File: src/rtl/alu_seq_ctrl.sv
// Moore sequencer for the register-file / A-B-C / ALU datapath.
// One instruction per accepted start pulse, then back to idle.
module alu_seq_ctrl #(
  parameter logic [2:0] OP_MOV = 3'b110,
  parameter logic [2:0] OP_ALU = 3'b101
) (
  input  logic       clk,
  input  logic       reset,
  input  logic       s,
  input  logic [2:0] opcode,
  input  logic [1:0] op,
  output logic       w,
  output logic [1:0] alu_op,
  output logic [2:0] nsel,
  output logic       vsel,
  output logic       asel,
  output logic       loada,
  output logic       loadb,
  output logic       loadc,
  output logic       loads,
  output logic       write,
  output logic       err
);

  typedef enum logic [2:0] {
    S_WAIT,
    S_DECODE,
    S_WIMM,
    S_GETA,
    S_GETB,
    S_ALU,
    S_CMP,
    S_WREG
  } state_t;

  state_t     state_q, state_d;
  logic       err_q, err_d;
  logic       mov_q, mov_d;
  logic       alu_q, alu_d;
  logic [1:0] op_q, op_d;

  logic accept;
  logic is_imm, is_mreg, is_mvn, is_arith, is_cmp;

  assign accept = (state_q == S_WAIT) && s;

  // Instruction class is captured at accept so every strobe
  // depends only on registered state.
  assign is_imm   = mov_q && (op_q == 2'b10);
  assign is_mreg  = mov_q && (op_q == 2'b00);
  assign is_mvn   = alu_q && (op_q == 2'b11);
  assign is_arith = alu_q && (op_q != 2'b11);
  assign is_cmp   = alu_q && (op_q == 2'b01);

  always_comb begin
    mov_d = mov_q;
    alu_d = alu_q;
    op_d  = op_q;
    if (accept) begin
      mov_d = (opcode == OP_MOV);
      alu_d = (opcode == OP_ALU);
      op_d  = op;
    end
  end

  always_comb begin
    state_d = state_q;
    err_d   = err_q;
    unique case (state_q)
      S_WAIT: begin
        if (s) begin
          state_d = S_DECODE;
          err_d   = 1'b0;
        end
      end
      S_DECODE: begin
        unique case (1'b1)
          is_imm:   state_d = S_WIMM;
          is_mreg:  state_d = S_GETB;
          is_mvn:   state_d = S_GETB;
          is_arith: state_d = S_GETA;
          default: begin
            state_d = S_WAIT;
            err_d   = 1'b1;
          end
        endcase
      end
      S_WIMM:  state_d = S_WAIT;
      S_GETA:  state_d = S_GETB;
      S_GETB:  state_d = is_cmp ? S_CMP : S_ALU;
      S_ALU:   state_d = S_WREG;
      S_CMP:   state_d = S_WAIT;
      S_WREG:  state_d = S_WAIT;
      default: state_d = S_WAIT;
    endcase
  end

  always_ff @(posedge clk) begin
    if (!reset) begin
      state_q <= S_WAIT;
      err_q   <= 1'b0;
      mov_q   <= 1'b0;
      alu_q   <= 1'b0;
      op_q    <= 2'b00;
    end else begin
      state_q <= state_d;
      err_q   <= err_d;
      mov_q   <= mov_d;
      alu_q   <= alu_d;
      op_q    <= op_d;
    end
  end

  always_comb begin
    w      = 1'b0;
    alu_op = 2'b00;
    nsel   = 3'b000;
    vsel   = 1'b0;
    asel   = 1'b0;
    loada  = 1'b0;
    loadb  = 1'b0;
    loadc  = 1'b0;
    loads  = 1'b0;
    write  = 1'b0;
    unique case (state_q)
      S_WAIT: w = 1'b1;
      S_WIMM: begin
        nsel  = 3'b100;
        vsel  = 1'b1;
        write = 1'b1;
      end
      S_GETA: begin
        nsel  = 3'b100;
        loada = 1'b1;
      end
      S_GETB: begin
        nsel  = 3'b001;
        loadb = 1'b1;
      end
      S_ALU: begin
        loadc  = 1'b1;
        alu_op = mov_q ? 2'b00 : op_q;
        asel   = mov_q || (op_q == 2'b11);
      end
      S_CMP: begin
        alu_op = 2'b01;
        loads  = 1'b1;
      end
      S_WREG: begin
        nsel  = 3'b010;
        write = 1'b1;
      end
      default: ;
    endcase
  end

  assign err = err_q;

  strobe_onehot: assert property (@(posedge clk)
    $onehot0({write, loada, loadb, loadc, loads}));

endmodule

File: config.mk
export PLATFORM = asap7
export DESIGN_NAME = alu_seq_ctrl
export DESIGN_NICKNAME = d
export VERILOG_FILES = /design/src/rtl/alu_seq_ctrl.sv
export SDC_FILE = /design/constraint.sdc
export NUM_CORES = 1
export LEC_CHECK = 0
export ABC_AREA = 1
export BUFFER_PORTS_ARGS = -buffer_cell BUFx2_ASAP7_75t_R
export CAP_MARGIN = 20
export CORE_MARGIN = 3
export CORE_UTILIZATION = 46
export CORNER = BC
export DETAILED_ROUTE_END_ITERATION = 8
export GPL_ROUTABILITY_DRIVEN = 0
export GPL_TIMING_DRIVEN = 0
export PLACE_DENSITY = 0.82
export SETUP_SLACK_MARGIN = 2.0
export SYNTH_ARGS = -nofsm -noshare
export SYNTH_HDL_FRONTEND = slang
export SYNTH_SLANG_ARGS = --single-unit
File: constraint.sdc
# times in ps, capacitances in fF
create_clock -name clk -period 156 [get_ports clk]
set_input_delay 39 -clock clk [delete_from_list [all_inputs] [get_ports clk]]
set_output_delay 39 -clock clk [all_outputs]
set_load 10 [all_outputs]
==> impl_results.md, run 1 <==
- Number of global-route vias before repair: 810
- Worst-skew pair later-pin latency: 28 ps
- Non-Filler Instances: 158
- Critical-path maximum fanout: 5
- Max-cap viol count: 0
- Gr usage total: 2.55%
- DPL Wire Length: 178 microns
- Num Clock Sinks: 8
- Die Wd: 10.6 microns
- Largest net degree at the start of global routing: 8
- Synth unique cells: 22
- Final WS setup: -47.1 ps
- Grt total ovfl: 0
- Die area: 113 sq um
- Buffers on Ports: 21
- DR vias: 864
- Worst path cell trace: BUFx12 -> INVx8 -> AND3x1 -> BUFx6f -> AND3x4 -> BUFx12f
- Cts hold-fix bufs: 0
- Worst Tran Pin Value: 53.1 ps
- Iter 0 DRT Violations: 5
- Slew margin rel.: 83.4%
- Final #Nets: 136
- Placed Area: 12.5 sq um
- Critical Path RT: 117 ps
- Final wirelength: 270 microns
- Min-Delay Path Class: primary input to flip-flop
- Sequential area share after synthesis: 23.8%
- Clock root buffer: BUFx2
- Mean post-synth cell area: 0.118 sq um
- Initial core utilization: 49.9%
- LEAKAGE: 15.5 nW
- Final ANT Viol Nets: 0
- Sw Pwr: 0.0713 mW
- FP Rows: 16
- First-pass GRT wire length: 362 microns
- PnR Total Power: 0.213 mW
- Router iterations before antenna repair: 3
- Max stage delay on crit path: 37 ps
- Crit share post-route: 130%
- Via density: 5.47
- Finish-stage setup viols: 18
- Yosys reg bits: 8
- CP Capture Type: primary output
- Leading area contributor after synthesis: DFFHQNx1
- H-Tree Depth: 1
- Internal power: 0.142 mW
- Post-synth top flop: DFFHQNx1
- Async SR Flop Fraction: 0%
- Share of the synthesized area in the top cell type: 23.8%
- Cell area after synthesis: 9.78 sq um
- Post-synthesis net count: 91
- Status: finished, violations left
- Non-Filler Cell Area, Final: 16.7 sq um
- Antenna cells: 0
- RSZ-0062 raised after global routing: true
- Pwr/cell area: 12800 nW/um^2
- Final Hold Vio Count: 0
- Share of cells above drive strength 1: 54.8%
- Crit Path Category: flip-flop to primary output
- Clk buf depth: 2
- Drt drc: 0
- Synth warn: 1
- CTS buffer count: 3
- WL M4: 35 microns
- Placed insts: 136
- Crit-path slowest cell: DFFHQNx1
- Fmax achieved: 4920 MHz
- CTS tree: done
- Failing checks: negative setup slack
- Dominant cells by area after synthesis: DFFHQNx1, NAND2x1, AOI21x1
- Gate power share: 35.6%
- Mapped Cells: 83
- Placeable Area: 19.6 sq um
- Fraction of power spent switching nets: 33.5%
- M3 WL: 129 microns
- VDD IR-drop max: 0.00423 V
- Seq pwr share: 39.9%
- Io pins: 22
- P&R area growth vs syn: 70.2%
- Worst Path Arrival: 164 ps
- Clock power share: 24.5%
- M2 wire length: 95 microns
- Wire per inst: 1.71 microns
- Register clock-pin slew on the reported worst setup and hold paths: 11 ps
- Die extent in y: 10.6 microns
- Clock Skew: 1.21 ps
- Slew Limit Fails: 0
- Fin crit period: 203 ps
- Critical path startpoint category: flip-flop
critical path: cells and delay by family, from the launching register on:
kind | cells | cell delay, ps
DFF | 1 | 37
and+or+nand+nor | 2 | 39
buffers and inverters | 4 | 56
final timing paths:
check / start / end / slack [ps] / depth (start not counted)
worst min register to register: err$_SDFFE_PN0P_ / err$_SDFFE_PN0P_ / 47 / 2
worst max register to register: state_q[2]$_SDFFE_PN0P_ / mov_q$_SDFFE_PN0P_ / -10 / 8
worst min-delay path: reset / state_q[0]$_SDFFE_PN0P_ / 24 / 3
worst max-delay path: state_q[2]$_SDFFE_PN0P_ / alu_op[1] / -47 / 6
registers in the layout, summed over array words and instances (netlist names):
register and cells:
state_q 3, alu_q 1, err 1, mov_q 1, op_q 2
layout make-up:
cell class,count,area [sq um]
Multi-Input combinational cell,55,6.20
Timing Repair Buffer,40,5.13
Fill cell,69,2.95
Sequential cell,8,2.33
Buffer,6,0.948
Tap cell,32,0.933
Inverter,14,0.889
Clock buffer,3,0.219
cells in the final DEF (no fill, tap or decap), types with 3 or more instances in the layout:
cell type | synthesis | routed
INVx1 | 10 | 9
NOR2x1 | 9 | 7
DFFHQNx1 | 8 | 8
NOR2x2 | 1 | 3
AOI21x1 | 8 | 8
BUFx2 | 2 | 12
AO21x1 | 5 | 3
NAND2x1 | 11 | 10
AND3x1 | 6 | 6
BUFx3 | 0 | 13
BUFx12f | 1 | 6
BUFx6f | 2 | 14
OAI21x1 | 3 | 3
logic make-up after synthesis:
group / after synthesis / share of synthesized area, %
AO/OA/AOI/OAI: 18 / 19.7
flip-flops: 8 / 23.8
buffers and inverters: 20 / 17.4
AND/OR/NAND/NOR: 37 / 39.0
power groups by stage:
stage | Sequential (mW) | Combinational (mW) | Clock [mW]
6_report | 0.0851 | 0.0758 | 0.0521
5_1_grt | 0.0851 | 0.0785 | 0.0553
4_1_cts | 0.0849 | 0.0674 | 0.0531
3_5_place_dp | 0.0872 | 0.0602 | 0
3_3_place_gp | 0.0872 | 0.0599 | 0
2_1_floorplan | 0.0871 | 0.0492 | 0
synth_stat cells, types with 3 or more instances:
| cell type | n |
|---|---|
| NAND2x1 | 11 |
| INVx1 | 10 |
| NOR2x1 | 9 |
| AOI21x1 | 8 |
| DFFHQNx1 | 8 |
| AND3x1 | 6 |
| AO21x1 | 5 |
| AND2x2 | 3 |
| NAND3x1 | 3 |
| OAI21x1 | 3 |
per-stage QoR:
step	setup slack, ps	hold WS (ps)	setup TNS [ps]	utilization, %
after global placement	-28.7	46.2	-111	63.9
after CTS	-46.4	23.8	-412	77.4
after detailed placement	-30.1	46.2	-119	63.9
after global routing	-52.5	24.4	-620	85.0
final	-47.1	24.2	-530	85.0
after floorplan	-15.9	37.8	-56.1	-
per-layer routing:
metal | global-route usage (%) | part of all wire [%] | up-vias
M7 | 0 | 0 | -
M6 | 0 | 0 | 0
M5 | 0.940 | 3.3 | 0
M4 | 2.33 | 13 | 11
M3 | 5.17 | 48 | 57
M2 | 4.08 | 35 | 451
M1 | - | - | 345
what timing repair did:
action	in CTS	in global routing
setup buffers	10	9
pin swaps	4	8
resized for setup	44	16
endpoints found under the setup margin	13	13
Note: power is estimated with default switching activity, not from simulation.
==> inputs of run 2 (changes only) <==
CORE_UTILIZATION = 25   (was 46)
PLACE_DENSITY = 0.53   (was 0.82)
clock period = 250 ps   (was 156 ps; I/O delays follow)
==> impl_results.md, run 2 (synthesis gave the netlist of run 1 again) <==
- Largest net degree at the start of global routing: 10
- LEAKAGE: 8.86 nW
- Internal power: 0.0813 mW
- Drt drc: 0
- Final ANT Viol Nets: 0
- Worst reg2reg path startpoint: state_q[2]$_SDFFE_PN0P_
- CTS tree: done
- Cts hold-fix bufs: 0
- M3 WL: 85 microns
- P&R area growth vs syn: 31.0%
- Post_cts resized: 0
- Gate power share: 30.2%
- Commonest non-fill, non-tap cells in the layout: BUFx2, NAND2x1, INVx1
- Worst path cell trace: BUFx12f -> INVx8 -> AND3x1 -> BUFx6f -> AND3x4 -> BUFx2
- WL M4: 34 microns
- Crit Path Category: flip-flop to primary output
- Max stage delay on crit path: 43 ps
- Fraction of power spent switching nets: 33.4%
- R2R Setup Slk: 114 ps
- M2 wire length: 80 microns
- Stages on the worst setup path: 6
- Gr usage total: 1.72%
- Final #Nets: 117
- PnR Total Power: 0.122 mW
- Leading cell type in the layout, fill and taps excluded: BUFx2
- Largest regs: state_q: 3 flops, op_q: 2 flops
- Sw Pwr: 0.0408 mW
- Worst Path Buf+Inv: 4
- Crit-path slowest cell: DFFHQNx1
- Die extent in y: 12.3 microns
- Fill cell count: 205
- Largest Register: state_q
- Slew Limit Fails: 0
- Buffers on Ports: 21
- Iter 0 DRT Violations: 0
- CP top delay family: buffers and inverters
- RSZ-0062 raised after global routing: false
- Critical path startpoint category: flip-flop
- Non-Filler Cell Area, Final: 12.8 sq um
- Worst Tran Pin Value: 53.5 ps
- Fmax achieved: 4170 MHz
- Critical Path Sink: alu_op[1]
- Clock power share: 26.3%
- FF-to-FF End: state_q[1]$_SDFFE_PN0P_
- Final wirelength: 210 microns
- Pwr/cell area: 9520 nW/um^2
- Worst Path Arrival: 177 ps
- Clock Skew: 1.46 ps
- Min-Delay Path Class: flip-flop to flip-flop
- CTS buffer count: 3
- Placeable Area: 36.9 sq um
- Finish-stage setup viols: 0
- Clock root buffer: BUFx2
- Worst R2R Path Depth: 6
- Seq pwr share: 43.5%
- H-Tree Depth: 1
- Register clock-pin slew on the reported worst setup and hold paths: 11 ps
- Placed Area: 12.6 sq um
- Num Clock Sinks: 8
- Io pins: 22
- Clk buf depth: 2
- Crit share post-route: 95.8%
- CP Launch Point: state_q[2]$_SDFFE_PN0P_
- Via density: 4.60
- Router iterations before antenna repair: 1
- CP Capture Type: primary output
- FP Rows: 22
- Wire per inst: 1.39 microns
- Max-cap viol count: 0
- Die area: 150 sq um
- Largest register FFs: 3
- Worst hold stages: 2
- VDD IR-drop max: 0.00158 V
- Worst-skew pair later-pin latency: 28 ps
- Grt total ovfl: 0
- Post-CTS Repair Setup Buffers: 0
- Number of global-route vias before repair: 719
- First-pass GRT wire length: 327 microns
- Critical-path maximum fanout: 9
- Die Wd: 12.3 microns
- Setup_tns: 0 ps
- Critical Path RT: 188 ps
- Initial core utilization: 26.5%
- Status: complete, no violations
- Slew margin rel.: 83.3%
- Share of cells above drive strength 1: 40.2%
- Final Hold Vio Count: 0
- DPL Wire Length: 187 microns
- Fin crit period: 240 ps
- Antenna cells: 0
- DR vias: 695
## run 2: cell count changes in the layout (fill, tap and decap cells not counted), sizes merged
| cell | change |
|---|---|
| BUF | -19 |
## run 2: routing by layer
layer | track usage, % | vias up | share of wire [%]
M6 | 0 | 0 | 0
M4 | 1.89 | 11 | 16
M5 | 0.730 | 0 | 4.8
M3 | 2.84 | 29 | 40
M2 | 3.13 | 347 | 38
M7 | 0 | - | 0
M1 | - | 308 | -
## run 2: worst min path at each step
stage	start	end	slack (ps)
6_report	err$_SDFFE_PN0P_	err$_SDFFE_PN0P_	47
5_1_grt	err$_SDFFE_PN0P_	err$_SDFFE_PN0P_	48
4_1_cts	err$_SDFFE_PN0P_	err$_SDFFE_PN0P_	47
3_5_place_dp	err$_SDFFE_PN0P_	err$_SDFFE_PN0P_	47
3_3_place_gp	err$_SDFFE_PN0P_	err$_SDFFE_PN0P_	46
2_1_floorplan	err$_SDFFE_PN0P_	err$_SDFFE_PN0P_	45
## run 2: worst reg2reg max path: cells and delay by family (launching register included)
family / cells / stage delay, ps
flip-flops: 1 / 43
AO/OA/AOI/OAI: 2 / 19
buffers and inverters: 3 / 43
AND/OR/NAND/NOR: 1 / 19
## run 2: area by class of cell
type | count | area [sq um] | area share [%]
clock buffers | 3 | 0.219 | 1.71
repair buffers | 21 | 1.53 | 11.9
multi-input cells | 55 | 5.74 | 44.8
inverters | 14 | 0.802 | 6.26
plain buffers | 6 | 0.904 | 7.05
flip-flops and latches | 8 | 2.33 | 18.2
well taps | 44 | 1.28 | 10.0
## run 2: power groups by stage
stage	Combinational, mW	Sequential [mW]	Clock [mW]
after floorplan	0.0301	0.0544	0
after detailed placement	0.0373	0.0545	0
after global routing	0.0386	0.0531	0.0345
after global placement	0.0371	0.0545	0
final	0.0369	0.0530	0.0321
after CTS	0.0374	0.0530	0.0328
## run 2: through the flow
stage / hold slack [ps] / util [%] / std cells / setup slack, ps
after detailed placement: 46.6 / 34.2 / 148 / 41.9
after global placement: 46.3 / 34.2 / 148 / 41.6
after floorplan: 44.6 / - / 83 / 42.0
after global routing: 48.3 / 34.7 / 151 / 4.50
final: 46.7 / 34.7 / 151 / 10.4
after CTS: 46.9 / 34.7 / 151 / 9.72
==> inputs of run 3 (changes only) <==
CELL_PAD_IN_SITES_DETAIL_PLACEMENT = 2   (was default)
CELL_PAD_IN_SITES_GLOBAL_PLACEMENT = 2   (was default)
PLACE_DENSITY = 0.73   (was 0.53)
==> impl_results.md, run 3 (synthesis gave the netlist of run 1 again) <==
- Final ANT Viol Nets: 0
- Crit Path Category: flip-flop to primary output
- Worst reg2reg path startpoint: state_q[2]$_SDFFE_PN0P_
- Cts hold-fix bufs: 0
- Iter 0 DRT Violations: 12
- Drt drc: 0
- Crit-path slowest cell: DFFHQNx1
- Fmax achieved: 4130 MHz
- Min-Delay Path Class: flip-flop to flip-flop
- LEAKAGE: 8.86 nW
- Largest Register: state_q
- Final Hold Vio Count: 0
- Final #Nets: 117
- R2R Setup Slk: 114 ps
- Antenna cells: 0
- H-Tree Depth: 1
- Number of global-route vias before repair: 754
- Commonest non-fill, non-tap cells in the layout: BUFx2, NAND2x1, INVx1
- Final wirelength: 232 microns
- Clock Skew: 1.32 ps
- CTS buffer count: 3
- Crit share post-route: 96.8%
- Worst Path Arrival: 180 ps
- VDD IR-drop max: 0.00155 V
- Fill cell count: 234
- Max-cap viol count: 0
- Critical Path RT: 188 ps
- Via density: 4.81
- Num Clock Sinks: 8
- Layer with the highest usage: M3
- Status: complete, no violations
- CP Capture Type: primary output
- Setup_tns: 0 ps
- Share of cells above drive strength 1: 40.2%
- Fin crit period: 242 ps
- Critical-path maximum fanout: 9
- Critical path startpoint category: flip-flop
- Worst Min Path Start: err$_SDFFE_PN0P_
- Largest regs: state_q: 3 flops, op_q: 2 flops
- Buffers on Ports: 21
- Gr usage total: 2.03%
- PnR Total Power: 0.123 mW
- Register clock-pin slew on the reported worst setup and hold paths: 12 ps
- Critical Path Sink: alu_op[1]
- Largest register FFs: 3
- CTS tree: done
- Worst R2R Path Depth: 6
- M3 Resource Use GR: 3.54%
- Clock root buffer: BUFx2
- Wire per inst: 1.54 microns
- Die extent in y: 12.3 microns
- Initial core utilization: 26.5%
- Slew Limit Fails: 0
- Largest net degree at the start of global routing: 10
- First-pass GRT wire length: 378 microns
- Slew margin rel.: 82.4%
- Io pins: 22
- Router iterations before antenna repair: 2
- P&R area growth vs syn: 31.0%
- Leading cell type in the layout, fill and taps excluded: BUFx2
- Finish-stage setup viols: 0
- Worst Tran Pin Value: 56.3 ps
- Post-CTS Repair Setup Buffers: 0
- DPL Wire Length: 207 microns
- RSZ-0062 raised after global routing: false
- Die Wd: 12.3 microns
- Pwr/cell area: 9610 nW/um^2
- Post_cts resized: 0
- Grt total ovfl: 0
- Max stage delay on crit path: 42 ps
- Placeable Area: 36.9 sq um
- GR Util M4: 1.91%
- Clk buf depth: 2
- CP Launch Point: state_q[2]$_SDFFE_PN0P_
- FP Rows: 22
- FF-to-FF End: state_q[1]$_SDFFE_PN0P_
- M2 usage: 3.47%
- Worst path cell trace: BUFx12f -> INVx8 -> AND3x1 -> BUFx6f -> AND3x4 -> BUFx2
- Die area: 150 sq um
- Worst-skew pair later-pin latency: 28 ps
- DR vias: 727
run 3: cell counts in the layout (fill, tap and decap cells not counted):
Identical to the previous run, type by type.
run 3: worst max-delay path: cells and delay by family (launching register included):
kind / cells / cell delay [ps]
flops: 1 / 42
buf+inv: 4 / 66
simple gates: 2 / 37
run 3: per-layer routing:
| metal | part of all wire (%) | wire, microns |
|---|---|---|
| M3 | 44 | 101 |
| M6 | 0 | 0 |
| M4 | 15 | 34 |
| M7 | 0 | 0 |
| M5 | 7.3 | 17 |
| M2 | 34 | 78 |
run 3: stage by stage:
stage | hold slack [ps] | area [sq um] | utilization [%] | std cells | setup WS, ps
2_1_floorplan | 44.6 | 9.78 | - | 83 | 42.0
3_3_place_gp | 46.1 | 12.6 | 34.2 | 148 | 41.1
3_5_place_dp | 46.7 | 12.6 | 34.2 | 148 | 40.6
4_1_cts | 46.8 | 12.8 | 34.7 | 151 | 7.92
5_1_grt | 47.0 | 12.8 | 34.7 | 151 | 2.02
6_report | 47.1 | 12.8 | 34.7 | 151 | 7.99
run 3: layout make-up:
cell class	count	area, sq um	area share, %
Buffer	6	0.904	7.05
Clock buffer	3	0.219	1.71
Inverter	14	0.802	6.26
Multi-Input combinational cell	55	5.74	44.8
Sequential cell	8	2.33	18.2
Tap cell	44	1.28	10.0
Timing Repair Buffer	21	1.53	11.9
run 3: worst min path at each step:
stage	endpoint	cells past startpoint
floorplan	err$_SDFFE_PN0P_	2
global placement	err$_SDFFE_PN0P_	2
global route	state_q[0]$_SDFFE_PN0P_	3
detailed placement	err$_SDFFE_PN0P_	2
CTS	state_q[0]$_SDFFE_PN0P_	3
finish	err$_SDFFE_PN0P_	2
run 3: report_power, final:
group | internal, mW | switching (mW) | leakage [nW]
Combinational | 0.0136 | 0.0234 | 7.42
Clock | 0.0161 | 0.0170 | 0.130
Sequential | 0.0516 | 0.00145 | 1.31
Total | 0.0813 | 0.0419 | 8.86
